[src/rtl/dct_col_drain.sv]
// Column drain between the 32x32 transpose buffer and the second DCT pass.
// Optional per-lane saturation and out_sat reporting: define ROUND_CLIP_SAT_EN (default build wraps instead).
module dct_col_drain #(
    parameter int IN_WIDTH  = 21,
    parameter int OUT_WIDTH = 16,
    parameter int SHIFT     = 11,
    parameter int N         = 32
) (
    input  logic                      clk,
    input  logic                      rst,
    input  logic                      blk_full,
    output logic                      blk_take,
    input  logic [N*IN_WIDTH-1:0]     col_in,
    output logic                      unload,
    output logic [N*OUT_WIDTH-1:0]    out_data,
    output logic [$clog2(N)-1:0]      out_col,
    output logic                      out_last,
    output logic                      out_sat,
    output logic                      out_valid,
    input  logic                      out_ready
);
    localparam int CW = $clog2(N);
    localparam logic [CW-1:0] CNT_LAST = CW'(N - 1);

    localparam logic [1:0] S_IDLE  = 2'd0;
    localparam logic [1:0] S_DRAIN = 2'd1;
    localparam logic [1:0] S_DONE  = 2'd2;

    localparam logic signed [IN_WIDTH:0] RND = (IN_WIDTH+1)'(64'sd1 <<< (SHIFT - 1));
`ifdef ROUND_CLIP_SAT_EN
    localparam logic signed [IN_WIDTH:0] CLIP_MAX = (IN_WIDTH+1)'((64'sd1 <<< (OUT_WIDTH - 1)) - 64'sd1);
    localparam logic signed [IN_WIDTH:0] CLIP_MIN = ~CLIP_MAX;
`endif

    logic [1:0]             state_q, state_d;
    logic [CW-1:0]          cnt_q, cnt_d;
    logic                   valid_q, valid_d;
    logic [N*OUT_WIDTH-1:0] data_q, data_d;
    logic [CW-1:0]          col_q, col_d;
    logic                   last_q, last_d;
    logic                   sat_q, sat_d;

    logic                   capture;
    logic [N*OUT_WIDTH-1:0] f_data;
    logic                   sat_any;
    logic signed [IN_WIDTH:0] x_ext, sum;
    logic [OUT_WIDTH-1:0]   lane;
`ifdef ROUND_CLIP_SAT_EN
    logic signed [IN_WIDTH:0] t;
`endif

    // unload is the capture strobe itself, so the buffer never advances during a stall
    assign capture   = (state_q == S_DRAIN) && (!valid_q || out_ready);
    assign unload    = capture;
    assign blk_take  = (state_q == S_DONE);
    assign out_data  = data_q;
    assign out_col   = col_q;
    assign out_last  = last_q;
    assign out_sat   = sat_q;
    assign out_valid = valid_q;

    // Round-half-up then arithmetic shift, one extra bit so the offset cannot overflow
    always_comb begin
        f_data  = '0;
        sat_any = 1'b0;
        x_ext   = '0;
        sum     = '0;
        lane    = '0;
`ifdef ROUND_CLIP_SAT_EN
        t       = '0;
`endif
        for (int unsigned i = 0; i < N; i++) begin
            x_ext = (IN_WIDTH+1)'($signed(col_in[i*IN_WIDTH +: IN_WIDTH]));
            sum   = x_ext + RND;
`ifdef ROUND_CLIP_SAT_EN
            t = sum >>> SHIFT;
            if (t > CLIP_MAX) begin
                lane    = CLIP_MAX[OUT_WIDTH-1:0];
                sat_any = 1'b1;
            end else if (t < CLIP_MIN) begin
                lane    = CLIP_MIN[OUT_WIDTH-1:0];
                sat_any = 1'b1;
            end else begin
                lane = t[OUT_WIDTH-1:0];
            end
`else
            lane = OUT_WIDTH'(sum >>> SHIFT);
`endif
            f_data[i*OUT_WIDTH +: OUT_WIDTH] = lane;
        end
    end

    always_comb begin
        state_d = state_q;
        cnt_d   = cnt_q;
        valid_d = valid_q;
        data_d  = data_q;
        col_d   = col_q;
        last_d  = last_q;
        sat_d   = sat_q;
        case (state_q)
            S_IDLE: begin
                cnt_d = '0;
                if (blk_full) state_d = S_DRAIN;
            end
            S_DRAIN: begin
                if (capture) begin
                    cnt_d = cnt_q + CW'(1);
                    if (cnt_q == CNT_LAST) state_d = S_DONE;
                end
            end
            S_DONE:  state_d = S_IDLE;
            default: state_d = S_IDLE;
        endcase
        if (capture) begin
            data_d  = f_data;
            col_d   = cnt_q;
            last_d  = (cnt_q == CNT_LAST);
            sat_d   = sat_any;
            valid_d = 1'b1;
        end else if (valid_q && out_ready) begin
            valid_d = 1'b0;
        end
    end

    always_ff @(posedge clk) begin
        if (rst) begin
            state_q <= S_IDLE;
            cnt_q   <= '0;
            valid_q <= 1'b0;
            data_q  <= '0;
            col_q   <= '0;
            last_q  <= 1'b0;
            sat_q   <= 1'b0;
        end else begin
            state_q <= state_d;
            cnt_q   <= cnt_d;
            valid_q <= valid_d;
            data_q  <= data_d;
            col_q   <= col_d;
            last_q  <= last_d;
            sat_q   <= sat_d;
        end
    end
endmodule

[config.mk]
export PLATFORM = asap7
export DESIGN_NAME = dct_col_drain
export DESIGN_NICKNAME = d
export VERILOG_FILES = /design/src/rtl/dct_col_drain.sv
export SDC_FILE = /design/constraint.sdc
export NUM_CORES = 1
export LEC_CHECK = 0
export BUFFER_PORTS_ARGS = -buffer_cell BUFx2_ASAP7_75t_R
export CAP_MARGIN = 30
export CORE_AREA = 1 1 40.2 40.4
export CORNER = TC
export CTS_CLUSTER_SIZE = 14
export DETAILED_ROUTE_END_ITERATION = 7
export DIE_AREA = 0 0 41.2 41.4
export GPL_TIMING_DRIVEN = 0
export HOLD_SLACK_MARGIN = 6.0
export PLACE_DENSITY = 0.44
export SLEW_MARGIN = 10
export SYNTH_ARGS = -nofsm -noshare
export SYNTH_HDL_FRONTEND = slang
export SYNTH_SLANG_ARGS = --single-unit
[constraint.sdc]
# times in ps, capacitances in fF
create_clock -name clk -period 450 [get_ports clk]
set_clock_uncertainty 15 [all_clocks]
set_input_delay 22.5 -clock clk [delete_from_list [all_inputs] [get_ports clk]]
set_output_delay 22.5 -clock clk [all_outputs]
set_load 3 [all_outputs]
== After elaboration in Yosys (flattened, before gate mapping) ==
Cells that the tools add are included.

* Add/subtract/negate cells: 33
* $mul: 0
* Div/mod/pow operators: 0
* Order comparisons: 0
* Eq/ne operators: 6
* Shifts and indexed selects: 0
* Mux-type cells: 8
* Bitwise gates (word level): 0
* Reductions and logical operators: 9

{| class="wikitable"
|+ Operator list
! kind !! number
|-
| adder 21 x 12 -> 22 bit, second input constant || 32
|-
| case mux 5 bit (2 select lines) || 1
|-
| two-way mux 2 bit || 3
|-
| adder 5 x 1 -> 5 bit, second input constant || 1
|-
| equality test 5 bit, second input constant || 1
|-
| two-way mux 5 bit || 1
|-
| inequality test 2 bit, second input constant || 2
|-
| case mux 2 bit (2 select lines) || 1
|-
| nonzero test 2 bit || 2
|-
| AND reduction 3 bit || 1
|-
| equality test 2 x 1 -> 1 bit, second input constant || 1
|-
| equality test 2 bit, second input constant || 1
|-
| logical AND 1 bit || 2
|-
| logical NOT 2 bit || 1
|-
| two-way mux 1 bit || 2
|-
| inequality test 2 x 1 -> 1 bit, second input constant || 1
|-
| AND reduction 2 bit || 1
|-
| logical NOT 1 bit || 1
|-
| logical OR 1 bit || 1
|}

* Bits in registers: 521
* Bits in latches: 0
* Memory bits (writable): 0
* ROM bits: 0
* Input bits: 676
* Word-level logic and storage cells: 62
* Memories: 0

== Longest topological paths before layout ==
Gate-level depths: netlist of the first run.

* Word-level depth: 5
* Mapped depth: 8
* Mapped depth without buffers: 5

== Worst setup path after synthesis of the first run ==
No wires, ideal clock.

* Path kind: register to register
* Start: register state_q[1]
* End: register col_q[1] (netlist: out_col[1])
* Setup time: 20.2 ps
* Arrival time: 250.2 ps
* Setup slack: 164.7 ps
* Stages on the path, launching flop included: 8
* Cells stage by stage: DFFHQNx1 INVx1 OR3x1 INVx2 BUFx6f BUFx2 BUFx2 OA211x2

* Cells in the longest elaborated chain, start to end: 2

{| class="wikitable"
|+ Ends and longest elaborated chain
! element !! RTL line !! RTL
|-
| start, declared || 35 || <nowiki>logic [1:0] state_q, state_d;</nowiki>
|-
| start signal, assigned || 136 || <nowiki>state_q <= state_d;</nowiki>
|-
| equality test 2 x 1 -> 1 bit || 53 || <nowiki>assign capture = (state_q == S_DRAIN) && (!valid_q || out_ready);</nowiki>
|-
| logical AND 1 bit || 53 ||
|-
| end signal, assigned || 140 || <nowiki>col_q <= col_d;</nowiki>
|-
| end, declared || 39 || <nowiki>logic [CW-1:0] col_q, col_d;</nowiki>
|}

Every way passes these cells.
A chain may end at the register's enable or synchronous reset.

== Final worst setup path of the first run ==
* Start: register valid_q (netlist: out_valid)
* End: output unload

* Cells in the longest elaborated chain, start to end: 3

{| class="wikitable"
|+ Ends and longest elaborated chain
! element !! RTL line !! RTL
|-
| start, declared || 37 || <nowiki>logic valid_q, valid_d;</nowiki>
|-
| start signal, assigned || 138 || <nowiki>valid_q <= valid_d;</nowiki>
|-
| logical NOT 1 bit || 53 ||
|-
| logical OR 1 bit || 53 ||
|-
| logical AND 1 bit || 53 ||
|-
| end, declared || 14 || <nowiki>output logic unload,</nowiki>
|}

Every way passes these cells.

==> results of run 1 <==
## synthesized netlist by cell type, drive strengths merged
master	count	area (µm²)
AO32	4	0.4666
DFFHQN	366	106.7
OA21	59	6.022
OR2	1	0.08748
AOI211	1	0.1750
AND2	45	3.937
BUF	291	23.74
OR5	1	0.1166
AND4	82	8.369
AND5	47	5.482
OR4	4	0.4082
OA211	194	22.63
XNOR2	275	44.10
OAI21	22	2.566
NOR2	11	0.9623
NOR3	1	0.1604
TIELO	1	0.04374
OR3	51	4.461
AOI21	172	20.06
NAND2	183	16.01
INV	419	18.34
AO22	3	0.3937
AO21	111	9.710
AND3	145	12.68
## cell type report
type,instances,area [µm²],share of cell area
Timing Repair Buffer,2388,174.1,0.3464
Multi-Input combinational cell,1412,158.8,0.3161
Sequential cell,366,106.7,0.2124
Buffer,290,23.79,0.04735
Inverter,419,18.36,0.03653
Tap cell,363,10.59,0.02107
Clock buffer,34,9.725,0.01935
Clock inverter,1,0.3499,0.0006964
Tie cell,1,0.04374,0.00008705
## metrics by stage
step / setup slack (ps) / hold WS (ps) / cell area (µm²) / instances
floorplan: 164.7 / 17.91 / 307.7 / 2489
global placement: 83.55 / 38.15 / 382.0 / 3727
detailed placement: 85.70 / 38.24 / 382.0 / 3727
CTS: 3.515 / -52.39 / 447.2 / 4515
global route: 21.15 / 2.839 / 502.5 / 5274
finish: 47.54 / 10.42 / 502.5 / 5274
## logic make-up (layout without fill, tap and decap cells)
logic type / after synthesis / after routing / share of synthesized area
xor+xnor: 275 / 275 / 0.1434
other cells: 1 / 1 / 0.0001422
buf+inv: 710 / 3132 / 0.1368
flops: 366 / 366 / 0.3469
simple gates: 571 / 571 / 0.1712
compound gates: 566 / 566 / 0.2016
## critical path, delay by kind of cell (launching register included)
| kind | cells | cell delay (ps) |
|---|---|---|
| AND/OR/NAND/NOR | 2 | 73 |
| flip-flops | 1 | 61 |
| buffers and inverters | 4 | 110 |
## path summary, 6_finish.rpt
kind	start	end	slack (ps)	cells past startpoint
worst max-delay path	out_valid	unload	48	6
worst min register to register	out_col[0]	out_col[0]	44	1
worst min-delay path	col_in[200]	out_data[153]	10	5
worst max register to register	out_valid	out_data[464]	74	10
## what timing repair did
action / 4_1_cts / 5_1_grt
endpoints found under the setup margin: 1 / 1
resized for setup: 3 / 2
endpoints found under the hold margin: 360 / 300
hold buffers: 753 / 760
## per-layer routing
layer / routed length, µm / up-vias / share of wire
M7: 0 / - / 0
M6: 0 / 0 / 0
M5: 577 / 2 / 0.041
M4: 1759 / 407 / 0.12
M3: 6125 / 1944 / 0.43
M2: 5740 / 17640 / 0.40
M1: - / 12880 / -
## flip-flops by register name, summed over array words and instances (netlist names)
signal,count
out_valid,1
out_last,1
state_q,2
out_data,352
out_col,5
cnt_q,5
## report_power, final
part	leakage [nW]	switching, mW	internal, mW
logic	366	0.512	0.547
registers	82.6	0.0295	1.07
clock network	15.4	0.389	0.458
total	464	0.931	2.07
==> impl_metrics.ini, run 1 <==
[clocking]
cts.clk_slew.worst_paths_ps = 15
cts_root_buffer = BUFx8
cts_buffers = 30
cts_sinks = 366
cts_buffer_depth = 3
postCtsSetupBuffers = 0
insertion_delay_ps = 106
cts_tree = built
htree_levels = 1

[timing]
max_freq_mhz = 2485
setup_viol = 0
min_period_ps = 402.5
relSlewSlack = 0.6720
tightestPinTransition_ps = 105.0
rsz0062_at_grt = no
hold_violations = 0
final_max_slew_viol_count = 0
post-route-period-util = 0.8944
fin_setup_tns_ps = 0

[synth]
ys_warn_count = 1
synth_area_um2 = 307.7
synth-seq-cells = 366
syn_avg_cell_area_um2 = 0.1236
ys_seq_area_frac = 0.3469
ys_types = 29
netlist_instances = 2489
synth_nets = 3165

[critical_path]
slowest_delay_ps = 61
critical_path.cell_chain = NOR2x1 > OR3x2 > INVx2 > BUFx4f > BUFx12f > BUFx2
crit_slowest_cell = DFFHQNx1
critPathCaptureType = output pin
cp.arrival_ps = 365
cp-start-kind = flip-flop
critPathRequiredTime_ps = 413
path_max_fanout = 19
crit_type = reg2out

[route]
via_per_inst = 6.233
drt_wl_total_mm = 14.20
post_drt_wl_per_cell_um = 2.693
drt-pass1-iter-count = 4
drc = 0
first_iter_violations = 500
ant_nets = 0
vias = 32870

[global_routing]
overflow = 0
gr-usage-all-layers = 0.09289
use_m2 = 0.2071
grt_pass1_vias = 27220
m4_usage = 0.05611
grt_max_degree = 15
gr-usage-m3 = 0.1669
grt_pass1_wl_mm = 18.67
busiest_layer = M2

[final_layout]
fillers = 7822
drive_gt1_frac = 0.6699
antenna_cells = 0
final_util = 0.3278
area_growth_syn_to_layout_pct = 63.33
layout_common_cells = BUFx2 (2653), INVx1 (417), DFFHQNx1 (366)
layout_commonest_cell = BUFx2
finalNetCount = 5584

[placement]
dp_hpwl_mm = 11.10
place_congestion = 0.5938
io_buffers = 875

[power_and_ir_drop]
power_mw = 3.006
cellLeakagePower_nw = 463.8
powerDensity_nw_per_um2 = 5982
ir_drop_uv = 2576

[floorplanning]
start_util = 0.2007
dieArea_um2 = 1706
row_count = 145
ios = 1198
core_um2 = 1533
die_w_um = 41.20
die_h_um = 41.40

[worst_hold_path]
hold_class = in2reg

[outcome]
status = finished, final reports clean

[run]
cap_violations = 0
(Power assumes the default switching activity.)
==> run 2, diff against run 1 <==
- CORE_AREA: 1 1 40.2 40.4 -> 1 1 39.8 40
- CTS_BUF_LIST: default -> BUFx4_ASAP7_75t_R BUFx8_ASAP7_75t_R
- CTS_CLUSTER_DIAMETER: default -> 50
- DIE_AREA: 0 0 41.2 41.4 -> 0 0 40.8 41
- GPL_TIMING_DRIVEN: 0 -> default
==> impl_metrics.ini, run 2 (synthesized netlist as in run 1, its figures left out) <==
[outcome]
status = finished, final reports clean

[route]
drc = 0
post_drt_wl_per_cell_um = 2.488
ant_nets = 0
via_per_inst = 6.347
first_iter_violations = 411
drt_wl_total_mm = 11.99
drt-pass1-iter-count = 4
vias = 30590

[timing]
max_freq_mhz = 2315
post-route-period-util = 0.9599
setup_viol = 0
setup_ws_ps = 18.03
fin_hold_ws_ps = 12.05
min_period_ps = 432.0
tightestPinTransition_ps = 218.9
rsz0062_at_grt = no
relSlewSlack = 0.3159
hold_violations = 0
final_max_slew_viol_count = 0
fin_setup_tns_ps = 0

[critical_path]
crit_slowest_cell = DFFHQNx1
worstSetupEndpoint = unload
critPathRequiredTime_ps = 413
r2r_cells = 7
path_max_fanout = 45
slowest_delay_ps = 66
critical_path.cell_chain = INVx1 > OR3x2 > INVx8 > BUFx12f > BUFx2
critPathCaptureType = output pin
crit_start = state_q[1]
crit_type = reg2out
r2r_end = out_data[297]
regToRegSetupSlack_ps = 53
critPathTopFamily = buffers and inverters
path_buf_inv = 4
worstReg2RegStart = state_q[1]
cp.arrival_ps = 394
cp.depth = 5
cp-start-kind = flip-flop

[power_and_ir_drop]
powerDensity_nw_per_um2 = 5639
power.switching_mw = 0.8350
p_comb_frac = 0.366
seqPwrFrac = 0.416
internal-power_mw = 1.786
power_mw = 2.621
cellLeakagePower_nw = 414.5
swShare = 0.3185
p_clk_frac = 0.218
ir_drop_uv = 2015

[floorplanning]
start_util = 0.2041
die_h_um = 41
core_um2 = 1507
die_w_um = 40.80
ios = 1198
dieArea_um2 = 1673
row_count = 144

[worst_hold_path]
hold_class = in2reg

[final_layout]
fillers = 7565
multiInputGateArea_um2 = 158.8
area_growth_syn_to_layout_pct = 51.11
drive_gt1_frac = 0.6365
largest_register_ffs = 352
final_util = 0.3084
antenna_cells = 0
layout_common_cells = BUFx2 (2195), INVx1 (417), DFFHQNx1 (366)
layout_commonest_cell = BUFx2
finalNetCount = 5135
seqCellArea_um2 = 106.7

[clocking]
insertion_delay_ps = 94
cts_sinks = 366
htree_levels = 1
cts_root_buffer = BUFx8
cts_buffer_depth = 3
cts.clk_slew.worst_paths_ps = 21
cts_tree = built
cts_buffers = 30

[placement]
dp_slack_ps = 94.99
place_congestion = 0.5925
dp_hpwl_mm = 9.091
io_buffers = 876

[global_routing]
grt_pass1_vias = 25610
overflow = 0
gr-usage-all-layers = 0.07947
grt_max_degree = 66
grt_pass1_wl_mm = 16.19

[run]
cap_violations = 0
[run 2: area by class of cell]
cell class,instances,area share
well taps,361,0.02264
flip-flops and latches,366,0.2296
multi-input cells,1412,0.3416
clock buffers,31,0.01167
clock inverters,1,0.0007527
tie cells,1,0.00009409
repair inverters,1,0.0001882
inverters,419,0.03974
repair buffers,2228,0.3537
[run 2: power by group through the flow]
stage	Sequential (mW)	Combinational [mW]	Clock, mW
finish	1.09	0.960	0.572
global route	1.09	1.01	0.617
CTS	1.09	0.854	0.587
detailed placement	1.13	0.736	0
global placement	1.13	0.736	0
floorplan	1.12	0.502	0
[run 2: per-layer routing]
metal  vias to the layer above  wire length [µm]  track usage
M6                           6                 8    0.0004448
M2                       16350              4765       0.1782
M1                       11980                 -            -
M7                           -                 0            0
M3                        1835              5009       0.1393
M5                           8               550      0.02295
M4                         417              1656      0.05211
[run 2: per-stage QoR]
step	std cells	area, µm²
after global placement	3467	362.7
final	4820	464.9
after CTS	4202	419.7
after global routing	4820	464.9
after detailed placement	3467	362.7
after floorplan	2489	307.7
[run 2: tightest hold or removal path, cell delays in order]
cell and delay, ps:
BUFx2 13, BUFx4 32, INVx4 27, OA21x2 29
[run 2: how the worst min path moves through the flow]
stage | from | endpoint | cells past startpoint
after CTS | col_in[644] | out_data[483] | 4
final | rst | cnt_q[0] | 4
after global placement | col_in[440] | out_data[335] | 2
after floorplan | col_in[251] | out_data[191] | 1
after global routing | col_in[81] | out_data[55] | 7
after detailed placement | col_in[251] | out_data[191] | 2
[run 2: what timing repair did]
item                       CTS  global route
gates cloned                 0             1
setup endpoints to repair    1             1
hold endpoints to repair   360           267
hold buffers               703           617
resized for setup            1             2
setup buffers                0             0
==> run 3, diff against run 2 <==
- CELL_PAD_IN_SITES_DETAIL_PLACEMENT: default -> 0
- CELL_PAD_IN_SITES_GLOBAL_PLACEMENT: default -> 1
- CORE_AREA: 1 1 39.8 40 -> 1 1 40 40.2
- DIE_AREA: 0 0 40.8 41 -> 0 0 41 41.2
- PLACE_DENSITY: 0.44 -> 0.54
==> impl_metrics.ini, run 3 (synthesized netlist as in run 1, its figures left out) <==
[critical_path]
r2r_end = out_data[309]
cp.arrival_ps = 372
regToRegSetupSlack_ps = 60
path_max_fanout = 27
worstReg2RegStart = state_q[1]
crit_type = reg2out
cp-start-kind = flip-flop
critPathCaptureType = output pin
crit_start = state_q[1]
critPathRequiredTime_ps = 413
r2r_cells = 8

[run]
cap_violations = 0

[timing]
relSlewSlack = 0.3927
hold_violations = 0
setup_viol = 0
final_max_slew_viol_count = 0
min_period_ps = 409.3
rsz0062_at_grt = no
post-route-period-util = 0.9095
fin_setup_tns_ps = 0
max_freq_mhz = 2443
fin_hold_ws_ps = 12.54
tightestPinTransition_ps = 194.3

[floorplanning]
die_w_um = 41
row_count = 144
die_h_um = 41.20
dieArea_um2 = 1689
core_um2 = 1514
ios = 1198
start_util = 0.2032

[power_and_ir_drop]
cellLeakagePower_nw = 419.1
seqPwrFrac = 0.414
internal-power_mw = 1.792
power.switching_mw = 0.8399
p_comb_frac = 0.367
p_clk_frac = 0.219
ir_drop_uv = 1566
swShare = 0.3191
powerDensity_nw_per_um2 = 5615

[outcome]
status = finished, final reports clean

[worst_hold_path]
hold_class = in2reg
hp-start = col_in[241]
hold_end = out_data[180]
hold_depth = 5

[global_routing]
grt_max_degree = 64
grt_pass1_wl_mm = 16.07
overflow = 0
gr-usage-all-layers = 0.07801
use_m2 = 0.1757
gr-usage-m3 = 0.1348
grt_pass1_vias = 25560
m4_usage = 0.04878
busiest_layer = M2

[route]
first_iter_violations = 428
via_per_inst = 6.277
post_drt_wl_per_cell_um = 2.438
vias = 30600
ant_nets = 0
drt_wl_total_mm = 11.89
drc = 0
drt-pass1-iter-count = 4

[clocking]
cts.clk_slew.worst_paths_ps = 20
htree_levels = 1
cts_sinks = 366
insertion_delay_ps = 93
cts_buffer_depth = 3
cts_root_buffer = BUFx8
cts_buffers = 30
postCtsSetupBuffers = 0
cts_tree = built

[final_layout]
finalNetCount = 5190
layout_commonest_cell = BUFx2
layout_common_cells = BUFx2 (2249), INVx1 (417), DFFHQNx1 (366)
final_util = 0.3096
antenna_cells = 0
largest_register_ffs = 352
drive_gt1_frac = 0.6407
area_growth_syn_to_layout_pct = 52.35

[placement]
place_congestion = 0.5718
dp_hpwl_mm = 8.988
io_buffers = 876
==> run 3: cell count changes in the layout (fill, tap and decap cells not counted) <==
cell     before   now
INVx4         2     1
BUFx3        11    17
BUFx2      2195  2249
BUFx12f       1     0
OR3x2         1     0
BUFx10        3     6
OR3x1        50    51
BUFx6f       17    11
==> run 3: area by class of cell <==
| class | count | area (µm²) |
|---|---|---|
| Sequential cell | 366 | 106.7 |
| Multi-Input combinational cell | 1412 | 158.8 |
| Tie cell | 1 | 0.04374 |
| Inverter | 419 | 18.47 |
| Fill cell | 7700 | 1045 |
| Timing Repair Buffer | 2284 | 168.4 |
| Tap cell | 361 | 10.53 |
| Clock inverter | 1 | 0.3499 |
| Clock buffer | 31 | 5.424 |
==> run 3: power groups by stage <==
stage	Sequential (mW)	Clock (mW)	Combinational, mW
2_1_floorplan	1.12	0	0.502
3_3_place_gp	1.13	0	0.737
3_5_place_dp	1.13	0	0.737
4_1_cts	1.09	0.596	0.853
5_1_grt	1.09	0.626	1.02
6_report	1.09	0.577	0.966
==> run 3: stage by stage <==
stage / instance area (µm²) / instances / setup slack (ps) / total power [mW]
3_5_place_dp: 362.8 / 3469 / 102.6 / 1.863
6_report: 468.7 / 4875 / 40.72 / 2.632
4_1_cts: 419.7 / 4202 / 30.24 / 2.539
3_3_place_gp: 362.8 / 3469 / 102.0 / 1.863
2_1_floorplan: 307.7 / 2489 / 164.7 / 1.624
5_1_grt: 468.7 / 4875 / 18.13 / 2.733
==> run 3: critical path: stages, from the launching register on <==
cell	delay, ps
DFFHQNx1	66
INVx1	27
OR3x1	53
INVx8	31
BUFx3	51
BUFx2	37
==> run 3: worst max-delay path by stage <==
| stage | end | depth (start not counted) |
|---|---|---|
| after global routing | unload | 5 |
| after CTS | unload | 5 |
| after detailed placement | out_data[447] | 6 |
| after floorplan | out_col[1] | 7 |
| final | unload | 5 |
| after global placement | out_data[447] | 6 |
==> run 3: timing repair <==
action	in CTS	in global routing
hold endpoints to repair	359	293
gates resized for setup	0	0
hold buffers	701	673
endpoints found under the setup margin	0	0
==> run 3: per-layer routing <==
| metal | routed length, µm | vias up |
|---|---|---|
| M6 | 2 | 0 |
| M3 | 4951 | 1797 |
| M7 | 0 | - |
| M2 | 4750 | 16310 |
| M1 | - | 12090 |
| M5 | 542 | 4 |
| M4 | 1640 | 404 |
